### src/rtl/pipe_pkg.sv
// Shared pipeline types: scoreboard slot, bubble control word and the RAW match helper.
package pipe_pkg;

    localparam int REG_ADDR_W = 5;

    typedef struct packed {
        logic                  valid;
        logic [REG_ADDR_W-1:0] dst;
        logic                  is_load;
    } sb_slot_t;

    localparam sb_slot_t SLOT_EMPTY = '0;

    typedef logic [15:0] ctrl_word_t;
    localparam ctrl_word_t CTRL_BUBBLE = '0;

    // $0 is hardwired to zero, so it can never carry a dependency.
    function automatic logic slot_hit(input sb_slot_t s,
                                      input logic [REG_ADDR_W-1:0] src,
                                      input logic use_src);
        return use_src & s.valid & (s.dst == src) & (src != '0);
    endfunction

endpackage

### src/rtl/hazard_unit_if.sv
// ID-stage hazard interface: decoded ID fields in, pipeline steering and counters out.
interface hazard_unit_if #(
    parameter int REG_ADDR_W = 5,
    parameter int CNT_W      = 16
);
    logic                  id_valid;
    logic [REG_ADDR_W-1:0] id_rs;
    logic [REG_ADDR_W-1:0] id_rt;
    logic                  id_uses_rs;
    logic                  id_uses_rt;
    logic                  id_reg_write;
    logic                  id_mem_read;
    logic [REG_ADDR_W-1:0] id_dst;
    logic                  id_j;
    logic                  id_jr;
    logic                  mem_branch_taken;
    logic                  stall;
    logic                  pc_write;
    logic                  ifid_write;
    logic                  flush_ifid;
    logic                  flush_idex;
    logic                  flush_exmem;
    logic [CNT_W-1:0]      stall_cycles;
    logic [CNT_W-1:0]      flush_events;

    modport master (
        output id_valid, id_rs, id_rt, id_uses_rs, id_uses_rt, id_reg_write,
               id_mem_read, id_dst, id_j, id_jr, mem_branch_taken,
        input  stall, pc_write, ifid_write, flush_ifid, flush_idex, flush_exmem,
               stall_cycles, flush_events
    );

    modport slave (
        input  id_valid, id_rs, id_rt, id_uses_rs, id_uses_rt, id_reg_write,
               id_mem_read, id_dst, id_j, id_jr, mem_branch_taken,
        output stall, pc_write, ifid_write, flush_ifid, flush_idex, flush_exmem,
               stall_cycles, flush_events
    );

endinterface

### src/rtl/sat_counter.sv
// Event counter that sticks at all-ones instead of wrapping.
module sat_counter #(
    parameter int CNT_W = 16
) (
    input  logic             clk,
    input  logic             rst_n,
    input  logic             inc,
    output logic [CNT_W-1:0] o_count
);

    logic [CNT_W-1:0] r_count;

    always_ff @(posedge clk or negedge rst_n) begin
        if (!rst_n) begin
            r_count <= '0;
        end else if (inc && (r_count != '1)) begin
            r_count <= r_count + 1'b1;
        end
    end

    assign o_count = r_count;

endmodule

### src/rtl/hazard_unit.sv
// RAW hazard / redirect controller beside ID, tracking EX and MEM destinations.
// Build option: HAZARD_FORWARD_EN (only load-in-EX dependencies stall; jr still stalls on EX/MEM).
module hazard_unit #(
    parameter int REG_ADDR_W = 5,
    parameter int CNT_W      = 16
) (
    input  logic         clk,
    input  logic         rst_n,
    hazard_unit_if.slave hz
);
    import pipe_pkg::*;

    sb_slot_t r_ex;
    sb_slot_t r_mem;

    logic w_hit_ex_rs, w_hit_ex_rt, w_hit_mem_rs, w_hit_mem_rt;
    logic w_data_hazard, w_jr_hazard, w_hazard, w_jump, w_branch;
    logic w_stall, w_pc_write, w_ifid_write;
    logic w_flush_ifid, w_flush_idex, w_flush_exmem;
    logic w_bubble, w_redirect;
    logic [CNT_W-1:0] w_stall_cycles, w_flush_events;

    assign w_hit_ex_rs  = hz.id_valid & slot_hit(r_ex,  hz.id_rs, hz.id_uses_rs | hz.id_jr);
    assign w_hit_ex_rt  = hz.id_valid & slot_hit(r_ex,  hz.id_rt, hz.id_uses_rt);
    assign w_hit_mem_rs = hz.id_valid & slot_hit(r_mem, hz.id_rs, hz.id_uses_rs | hz.id_jr);
    assign w_hit_mem_rt = hz.id_valid & slot_hit(r_mem, hz.id_rt, hz.id_uses_rt);

    // jr consumes rs in ID itself, where no forward path exists.
    assign w_jr_hazard = hz.id_jr & (w_hit_ex_rs | w_hit_mem_rs);

`ifdef HAZARD_FORWARD_EN
    assign w_data_hazard = r_ex.is_load & (w_hit_ex_rs | w_hit_ex_rt);
`else
    assign w_data_hazard = w_hit_ex_rs | w_hit_ex_rt | w_hit_mem_rs | w_hit_mem_rt;
`endif

    assign w_hazard = w_data_hazard | w_jr_hazard;
    assign w_jump   = hz.id_valid & (hz.id_j | hz.id_jr);
    assign w_branch = hz.mem_branch_taken;

    always_comb begin
        w_stall       = 1'b1;
        w_pc_write    = 1'b1;
        w_ifid_write  = 1'b1;
        w_flush_ifid  = 1'b0;
        w_flush_idex  = 1'b0;
        w_flush_exmem = 1'b0;
        w_bubble      = 1'b0;
        w_redirect    = 1'b0;
        if (w_branch) begin
            w_stall       = 1'b0;
            w_flush_ifid  = 1'b1;
            w_flush_idex  = 1'b1;
            w_flush_exmem = 1'b1;
            w_redirect    = 1'b1;
        end else if (w_hazard) begin
            w_stall      = 1'b0;
            w_pc_write   = 1'b0;
            w_ifid_write = 1'b0;
            w_bubble     = 1'b1;
        end else if (w_jump) begin
            w_flush_ifid = 1'b1;
            w_redirect   = 1'b1;
        end
    end

    always_ff @(posedge clk or negedge rst_n) begin
        if (!rst_n) begin
            r_ex  <= SLOT_EMPTY;
            r_mem <= SLOT_EMPTY;
        end else begin
            r_mem <= w_branch ? SLOT_EMPTY : r_ex;
            if (w_branch || w_bubble || !hz.id_valid || !hz.id_reg_write) begin
                r_ex <= SLOT_EMPTY;
            end else begin
                r_ex <= '{valid: 1'b1, dst: hz.id_dst, is_load: hz.id_mem_read};
            end
        end
    end

    sat_counter #(.CNT_W(CNT_W)) u_stall_cnt (
        .clk     (clk),
        .rst_n   (rst_n),
        .inc     (w_bubble),
        .o_count (w_stall_cycles)
    );

    sat_counter #(.CNT_W(CNT_W)) u_flush_cnt (
        .clk     (clk),
        .rst_n   (rst_n),
        .inc     (w_redirect),
        .o_count (w_flush_events)
    );

    assign hz.stall        = w_stall;
    assign hz.pc_write     = w_pc_write;
    assign hz.ifid_write   = w_ifid_write;
    assign hz.flush_ifid   = w_flush_ifid;
    assign hz.flush_idex   = w_flush_idex;
    assign hz.flush_exmem  = w_flush_exmem;
    assign hz.stall_cycles = w_stall_cycles;
    assign hz.flush_events = w_flush_events;

endmodule

### src/flat_wrapper.sv
// flat-port wrapper written by rule: the top's interface ports become plain ports
module hazard_unit_flat import pipe_pkg::*;
#(
    parameter int REG_ADDR_W = 5,
    parameter int CNT_W      = 16
)
  (clk, rst_n, hz_id_valid, hz_id_rs, hz_id_rt, hz_id_uses_rs, hz_id_uses_rt, hz_id_reg_write, hz_id_mem_read, hz_id_dst, hz_id_j, hz_id_jr, hz_mem_branch_taken, hz_stall, hz_pc_write, hz_ifid_write, hz_flush_ifid, hz_flush_idex, hz_flush_exmem, hz_stall_cycles, hz_flush_events);
  hazard_unit_if #(.REG_ADDR_W(REG_ADDR_W), .CNT_W(CNT_W)) hz_i ();
  input  logic clk;
  input  logic rst_n;
  input wire logic [$bits(hz_i.id_valid)-1:0] hz_id_valid;
  input wire logic [$bits(hz_i.id_rs)-1:0] hz_id_rs;
  input wire logic [$bits(hz_i.id_rt)-1:0] hz_id_rt;
  input wire logic [$bits(hz_i.id_uses_rs)-1:0] hz_id_uses_rs;
  input wire logic [$bits(hz_i.id_uses_rt)-1:0] hz_id_uses_rt;
  input wire logic [$bits(hz_i.id_reg_write)-1:0] hz_id_reg_write;
  input wire logic [$bits(hz_i.id_mem_read)-1:0] hz_id_mem_read;
  input wire logic [$bits(hz_i.id_dst)-1:0] hz_id_dst;
  input wire logic [$bits(hz_i.id_j)-1:0] hz_id_j;
  input wire logic [$bits(hz_i.id_jr)-1:0] hz_id_jr;
  input wire logic [$bits(hz_i.mem_branch_taken)-1:0] hz_mem_branch_taken;
  output wire logic [$bits(hz_i.stall)-1:0] hz_stall;
  output wire logic [$bits(hz_i.pc_write)-1:0] hz_pc_write;
  output wire logic [$bits(hz_i.ifid_write)-1:0] hz_ifid_write;
  output wire logic [$bits(hz_i.flush_ifid)-1:0] hz_flush_ifid;
  output wire logic [$bits(hz_i.flush_idex)-1:0] hz_flush_idex;
  output wire logic [$bits(hz_i.flush_exmem)-1:0] hz_flush_exmem;
  output wire logic [$bits(hz_i.stall_cycles)-1:0] hz_stall_cycles;
  output wire logic [$bits(hz_i.flush_events)-1:0] hz_flush_events;
  assign hz_i.id_valid = hz_id_valid;
  assign hz_i.id_rs = hz_id_rs;
  assign hz_i.id_rt = hz_id_rt;
  assign hz_i.id_uses_rs = hz_id_uses_rs;
  assign hz_i.id_uses_rt = hz_id_uses_rt;
  assign hz_i.id_reg_write = hz_id_reg_write;
  assign hz_i.id_mem_read = hz_id_mem_read;
  assign hz_i.id_dst = hz_id_dst;
  assign hz_i.id_j = hz_id_j;
  assign hz_i.id_jr = hz_id_jr;
  assign hz_i.mem_branch_taken = hz_mem_branch_taken;
  assign hz_stall = hz_i.stall;
  assign hz_pc_write = hz_i.pc_write;
  assign hz_ifid_write = hz_i.ifid_write;
  assign hz_flush_ifid = hz_i.flush_ifid;
  assign hz_flush_idex = hz_i.flush_idex;
  assign hz_flush_exmem = hz_i.flush_exmem;
  assign hz_stall_cycles = hz_i.stall_cycles;
  assign hz_flush_events = hz_i.flush_events;
  hazard_unit #(.REG_ADDR_W(REG_ADDR_W), .CNT_W(CNT_W)) u_core (.clk(clk), .rst_n(rst_n), .hz(hz_i));
endmodule
### config.mk
export PLATFORM = ihp-sg13g2
export DESIGN_NAME = hazard_unit_flat
export DESIGN_NICKNAME = d
export VERILOG_FILES = /design/src/rtl/pipe_pkg.sv /design/src/rtl/hazard_unit_if.sv /design/src/rtl/sat_counter.sv /design/src/rtl/hazard_unit.sv /design/src/flat_wrapper.sv
export SDC_FILE = /design/constraint.sdc
export NUM_CORES = 1
export LEC_CHECK = 0
export ABC_AREA = 1
export BUFFER_PORTS_ARGS = -buffer_cell sg13g2_buf_2
export CORE_MARGIN = 20
export CORE_UTILIZATION = 49
export CTS_CLUSTER_SIZE = 6
export DETAILED_ROUTE_END_ITERATION = 12
export GPL_TIMING_DRIVEN = 0
export PLACE_DENSITY = 0.77
export SLEW_MARGIN = 10
export SYNTH_ARGS = -nofsm -noshare
export SYNTH_HDL_FRONTEND = slang
export SYNTH_SLANG_ARGS = --single-unit
### constraint.sdc
create_clock -name clk -period 1.7 [get_ports clk]
set_input_delay 0.425 -clock clk [delete_from_list [all_inputs] [get_ports clk]]
set_output_delay 0.425 -clock clk [all_outputs]
set_load 0.02 [all_outputs]
======== Yosys cells after proc, flatten, opt, wreduce, memory -nomap -nowiden ========
Cells that the tools add are included.
operators by class
  add/subtract/negate cells ............... 2
  equal/unequal tests ..................... 6
  mux-type cells .......................... 11
  bitwise operators ....................... 25
  reduce and logical (&&, ||, !) cells .... 9
operators with widths
  cell                     number
  $add A16 B1 Y16 const B  2
  $ne A16 B16 Y1 const B   2
  $eq A5 B5 Y1             4
  $and A1 B1 Y1            18
  $mux W7                  2
  $reduce_bool A5 Y1       2
  $mux W1                  9
  $or A1 B1 Y1             7
  $logic_or A1 B1 Y1       3
  $logic_and A1 B1 Y1      2
  $logic_not A1 Y1         2
storage, ports and cells
  register bits after elaboration ......... 45
  bits of input ports ..................... 25
  output and inout bits ................... 38

======== Logic depth before layout (Yosys ltp) ========
  depth after elaboration ................. 15
  depth in mapped cells ................... 15
  depth with buffers taken out ............ 14

======== By module ========
Synthesis repeated with hierarchy kept, for this count alone.
second synthesis, totals
  cells, all modules ...................... 331
  area total of the unflattened synthesis .. 4,735.6 um^2
modules (own cells, without submodules)
  module       instances  cells an instance  area an instance (um^2)  seq. area each (um^2)
  sat_counter  2          107                1,627.5                  783.8
  hazard_unit  1          117                1,480.6                  587.9

======== Worst setup path before layout ========
OpenSTA, ideal clock, no wires.
  path kind ............................... reg-to-reg
  start point ............................. register u_core.u_flush_cnt.r_count[0] (netlist: u_core.u_flush_cnt.o_count[0])
  end point ............................... register u_core.u_flush_cnt.r_count[4] (netlist: u_core.u_flush_cnt.o_count[4])
  setup time .............................. 0.119 ns
  arrival time ............................ 1.600 ns
  slack ................................... -0.019 ns
  cell stages (with the launch flop) ...... 12
  buffers on the path ..................... 1
  clock period less this slack ............ 1.719 ns
  cells stage by stage .................... dfrbpq_1 -> nand2_2 -> nor3_2 -> nand4_1 -> nor3_2 -> nand3_1 -> nor3_2 -> nand3_1 -> nand2_2 -> buf_8 -> nand2_2 -> nand2_2
between the ends
  cells in the longest elaborated chain, start to end .. 2
RTL lines
  item                                                     line               source
  start, declared                                          sat_counter.sv:11  logic [CNT_W-1:0] r_count;
  start signal, assigned                                   sat_counter.sv:17  r_count <= r_count + 1'b1;
  branches (longest 2 deep; another with $add A16 B1 Y16)  -
Several ways; the timed one is not identified.
A chain may end at the register's enable or synchronous reset.

======== Worst setup path after layout ========
  start point ............................. input port hz_id_rs[0]
  end point ............................... output port hz_pc_write
between the ends
  cells in the longest elaborated chain, start to end .. 10
RTL lines
  item                        line                source
  start, declared             flat_wrapper.sv:12  input wire logic [$bits(hz_i.id_rs)-1:0] hz_id_rs;
  $eq A5 B5 Y1                pipe_pkg.sv:21      return use_src & s.valid & (s.dst == src) & (src != '0);
  $and A1 B1 Y1 (2 in a row)  pipe_pkg.sv:21
  $and A1 B1 Y1               hazard_unit.sv:23   assign w_hit_ex_rs = hz.id_valid & slot_hit(r_ex, hz.id_rs, hz.id_uses_rs | hz.id_jr);
  $or A1 B1 Y1 (3 in a row)   hazard_unit.sv:34   assign w_data_hazard = w_hit_ex_rs | w_hit_ex_rt | w_hit_mem_rs | w_hit_mem_rt;
  $or A1 B1 Y1 *              hazard_unit.sv:37   assign w_hazard = w_data_hazard | w_jr_hazard;
  $mux W1 *                   hazard_unit.sv:56   end else if (w_hazard) begin
  $mux W1 *                   hazard_unit.sv:50   if (w_branch) begin
  end, declared               flat_wrapper.sv:23  output wire logic [$bits(hz_i.pc_write)-1:0] hz_pc_write;
Every way passes the cells marked *; elsewhere a longest branch is shown, timed or not.

==> results.md <==
* Status: finished with violations
* Failing checks: setup timing
* Fin. Hold Viols at 0
* Filler instances at 396
* Gr ovfl total at 0
* Crit Path Max Fanout at 3
* CP Class: input port to primary output
* Die H at 136.0 um
* Compound-cell area share of the yosys netlist at 5.420%
* Mapped Cells at 299
* Rows at 24
* Tot GR Track Use at 8.063%
* PnR worst setup slack at -0.03215 ns
* CP endpoint kind: primary output
* Cts bufs inserted at 9
* # port buffers at 60
* Critical path's slowest cell: xnor2_1
* Max Clock Skew at 0.01477 ns
* Final Wtd Congestion at 0.4884
* Critical Path Max Stage Delay at 0.09 ns
* Syn Nets at 324
* Largest net degree at the start of global routing at 9
* WL/cell at 24.06 um
* Starting DRT DRC Count at 139
* Detail Route Antenna Nets at 0
* Synth warnings at 1
* Max Cap Violations at 0
* Max-fanout violation count at 0
* First drt pass iteration count at 4
* Fin crit share at 101.9%
* Busiest grt layer: Metal2
* Sequential Area at 2181 um2
* Synthesized cell area at 4520 um2
* Vias in the first global route at 2,428
* Multiplexer share of the synthesized area at 0%
* Area grow syn2layout at 39.26%
* DRC Markers at 0
* Hold WC Path Type: flop to flop
* Cell variety after synth at 22
* Nets at 475
* Metal2 global-route usage at 22.92%
* Dominant synthesized flop cell: dfrbpq_1
* Insertion delay to the later sink of the worst-skew pair at 0.24 ns
* Syn_area_per_cell at 15.12 um2
* Non-Filler Instances at 455
* Area of the multi-input gates at 2177 um2
* CTS tree: done
* Seq cells post-synth at 44
* Commonest cells post-synth: dfrbpq_1 (44), nand2_1 (44), inv_1 (30), nand2_2 (24), nand3_1 (24)
* Peak supply drop at 5452 uV
* Startpoint type of the worst setup path: input port
* HPWL Detailed at 6938 um
* Achievable frequency at 577.3 MHz
* Register area share after synthesis at 47.69%
* Synth top area share at 47.69%
* Die Wd at 136.0 um
* Initial antenna violation count at 0
* Die area at 18,510 um2
* Clk slew on worst S/H paths at 0.04 ns
* Clk root buf: buf_4
* Tap cells at 0
* # setup viols final at 2
* Num ports at 63
* CP arrival at 1.31 ns
* Least-Margin Pin Slew at 0.2462 ns
* Starting density of the core at 52.16%
* Leakage Power at 0.1959 uW
* Worst EP required at 1.27 ns
* XOR/XNOR share of the synthesized area at 9.956%
* CORE AREA at 8666 um2
* Place WS at -0.6071 ns
* Clock sinks at 44
* Simple-Gate Fraction of Synth Area at 31.11%
* Vias at 2,482
* Share of cells above drive strength 1 at 35.38%
* Hold Buf Count CTS at 0
* Dominant cell type by area after synthesis: dfrbpq_1
* PwrDens at 379.3 nW/um2
* Area after DPL at 5176 um2
* H-tree depth at 3
* Critical Path Most Common Cell: nand2_1
* First-pass GRT wire length at 16,170 um
* Placed cell count at 374
* Crit-path cells: buf_2, xnor2_1, nand2_1, nor2_1, nand2_1, nand2_1, nand2_1, nand2_2, buf_2, nand2_2, nor2_2, inv_2, buf_2, buf_8
* Unrepaired setup endpoints after global routing: yes
* Routed WL at 10,950 um
* Vias per inst at 5.455
* Metal4 GRT Util at 0.3876%
* Fin area at 6294 um2
* Synth area leaders: dfrbpq_1 (48%), nand2_1 (7.1%), nand2_2 (5.8%)
* Min Tclk post-route at 1.732 ns
* Clk buf depth at 2
* Largest family of logic cells by synthesized area: simple AND/OR/NAND/NOR gates
* Metal3 Use GR at 10.55%
* Max-slew violations at 0
* Slew margin rel. at 90.18%
* ANT cells at 0
-- metal layers --
metal,routed length [um],up-vias
Metal1,-,1289
Metal2,6475,1120
Metal3,4054,71
Metal4,415,2
Metal5,0,-
-- cells by family (layout without fill, tap and decap cells) --
logic type | after synthesis | after routing
compound gates | 27 | 27
buf+inv | 40 | 196
flops | 44 | 44
simple gates | 157 | 157
xor+xnor | 31 | 31
-- sequential cells by signal, summed over array words and instances (netlist names) --
register and cells:
u_core.r_ex 6, u_core.r_mem 6, u_core.u_flush_cnt.o_count 16, u_core.u_stall_cnt.o_count 16
-- power by group --
| part | switching (uW) | total (uW) | internal [uW] |
|---|---|---|---|
| registers | 40.2 | 1520 | 1480 |
| clock network | 255 | 477 | 222 |
| logic | 204 | 390 | 186 |
| total | 500 | 2390 | 1890 |
-- cell usage in the layout (no fill, tap or decap) --
cell type,Yosys,final
a21oi_1,5,5
buf_4,1,11
or2_1,1,1
buf_8,1,13
dfrbpq_2,0,14
buf_2,2,62
buf_1,5,71
nor3_1,8,5
inv_1,30,26
nand2_1,44,35
buf_16,0,4
xor2_1,13,13
nor2_1,18,14
o21ai_1,22,22
nor2b_2,0,2
nand2b_1,9,9
nor4_1,1,1
nor2_2,0,4
dfrbpq_1,44,30
nor2b_1,19,17
inv_2,1,8
nand4_1,3,3
inv_4,0,1
nand2_2,24,33
nand3_1,24,24
nor3_2,6,9
xnor2_1,18,18
-- worst paths after layout --
kind	cells past startpoint	to	start	slack [ns]
worst max register to register	15	u_core.u_flush_cnt.o_count[11]	u_core.u_flush_cnt.o_count[0]	0.02
max in group asynchronous	3	u_core.u_stall_cnt.o_count[0]	rst_n	0.85
worst min-delay path	1	u_core.r_mem[5]	u_core.r_ex[5]	0.31
worst max-delay path	14	hz_pc_write	hz_id_rs[0]	-0.03
min in group asynchronous	2	u_core.u_stall_cnt.o_count[8]	rst_n	0.52
worst min register to register	1	u_core.r_mem[5]	u_core.r_ex[5]	0.31
-- stage by stage --
stage / setup TNS, ns / total power (uW) / hold WS, ns / util, %
global placement: -5.783 / 1809 / 0.2627 / 58.48
CTS: -0.08136 / 2373 / 0.3080 / 71.46
finish: -0.05943 / 2387 / 0.3067 / 72.63
global route: -1.379 / 2467 / 0.3170 / 72.63
floorplan: -0.1076 / 1707 / 0.2590 / -
detailed placement: -11.13 / 1824 / 0.2803 / 59.74
-- critical path: cells and delay by family --
kind | cells | cell delay [ns]
xor+xnor | 1 | 0.09
buf+inv | 5 | 0.36
simple gates | 8 | 0.43
-- repair_timing --
item                       in CTS  in global routing
gates resized for setup        55                 32
hold endpoints to repair        0                  0
setup buffers                  69                 21
setup endpoints to repair      34                 25
pin swaps                      36                 27
-- area by class of cell --
type	count	area share, %
sequential	44	34.65
multi-input combinational	215	34.59
timing repair buffer	141	23.46
inverter	31	2.998
clock buffer	12	2.421
buffer	8	1.528
clock inverter	4	0.3459
Power figures use the tool's default switching activity.
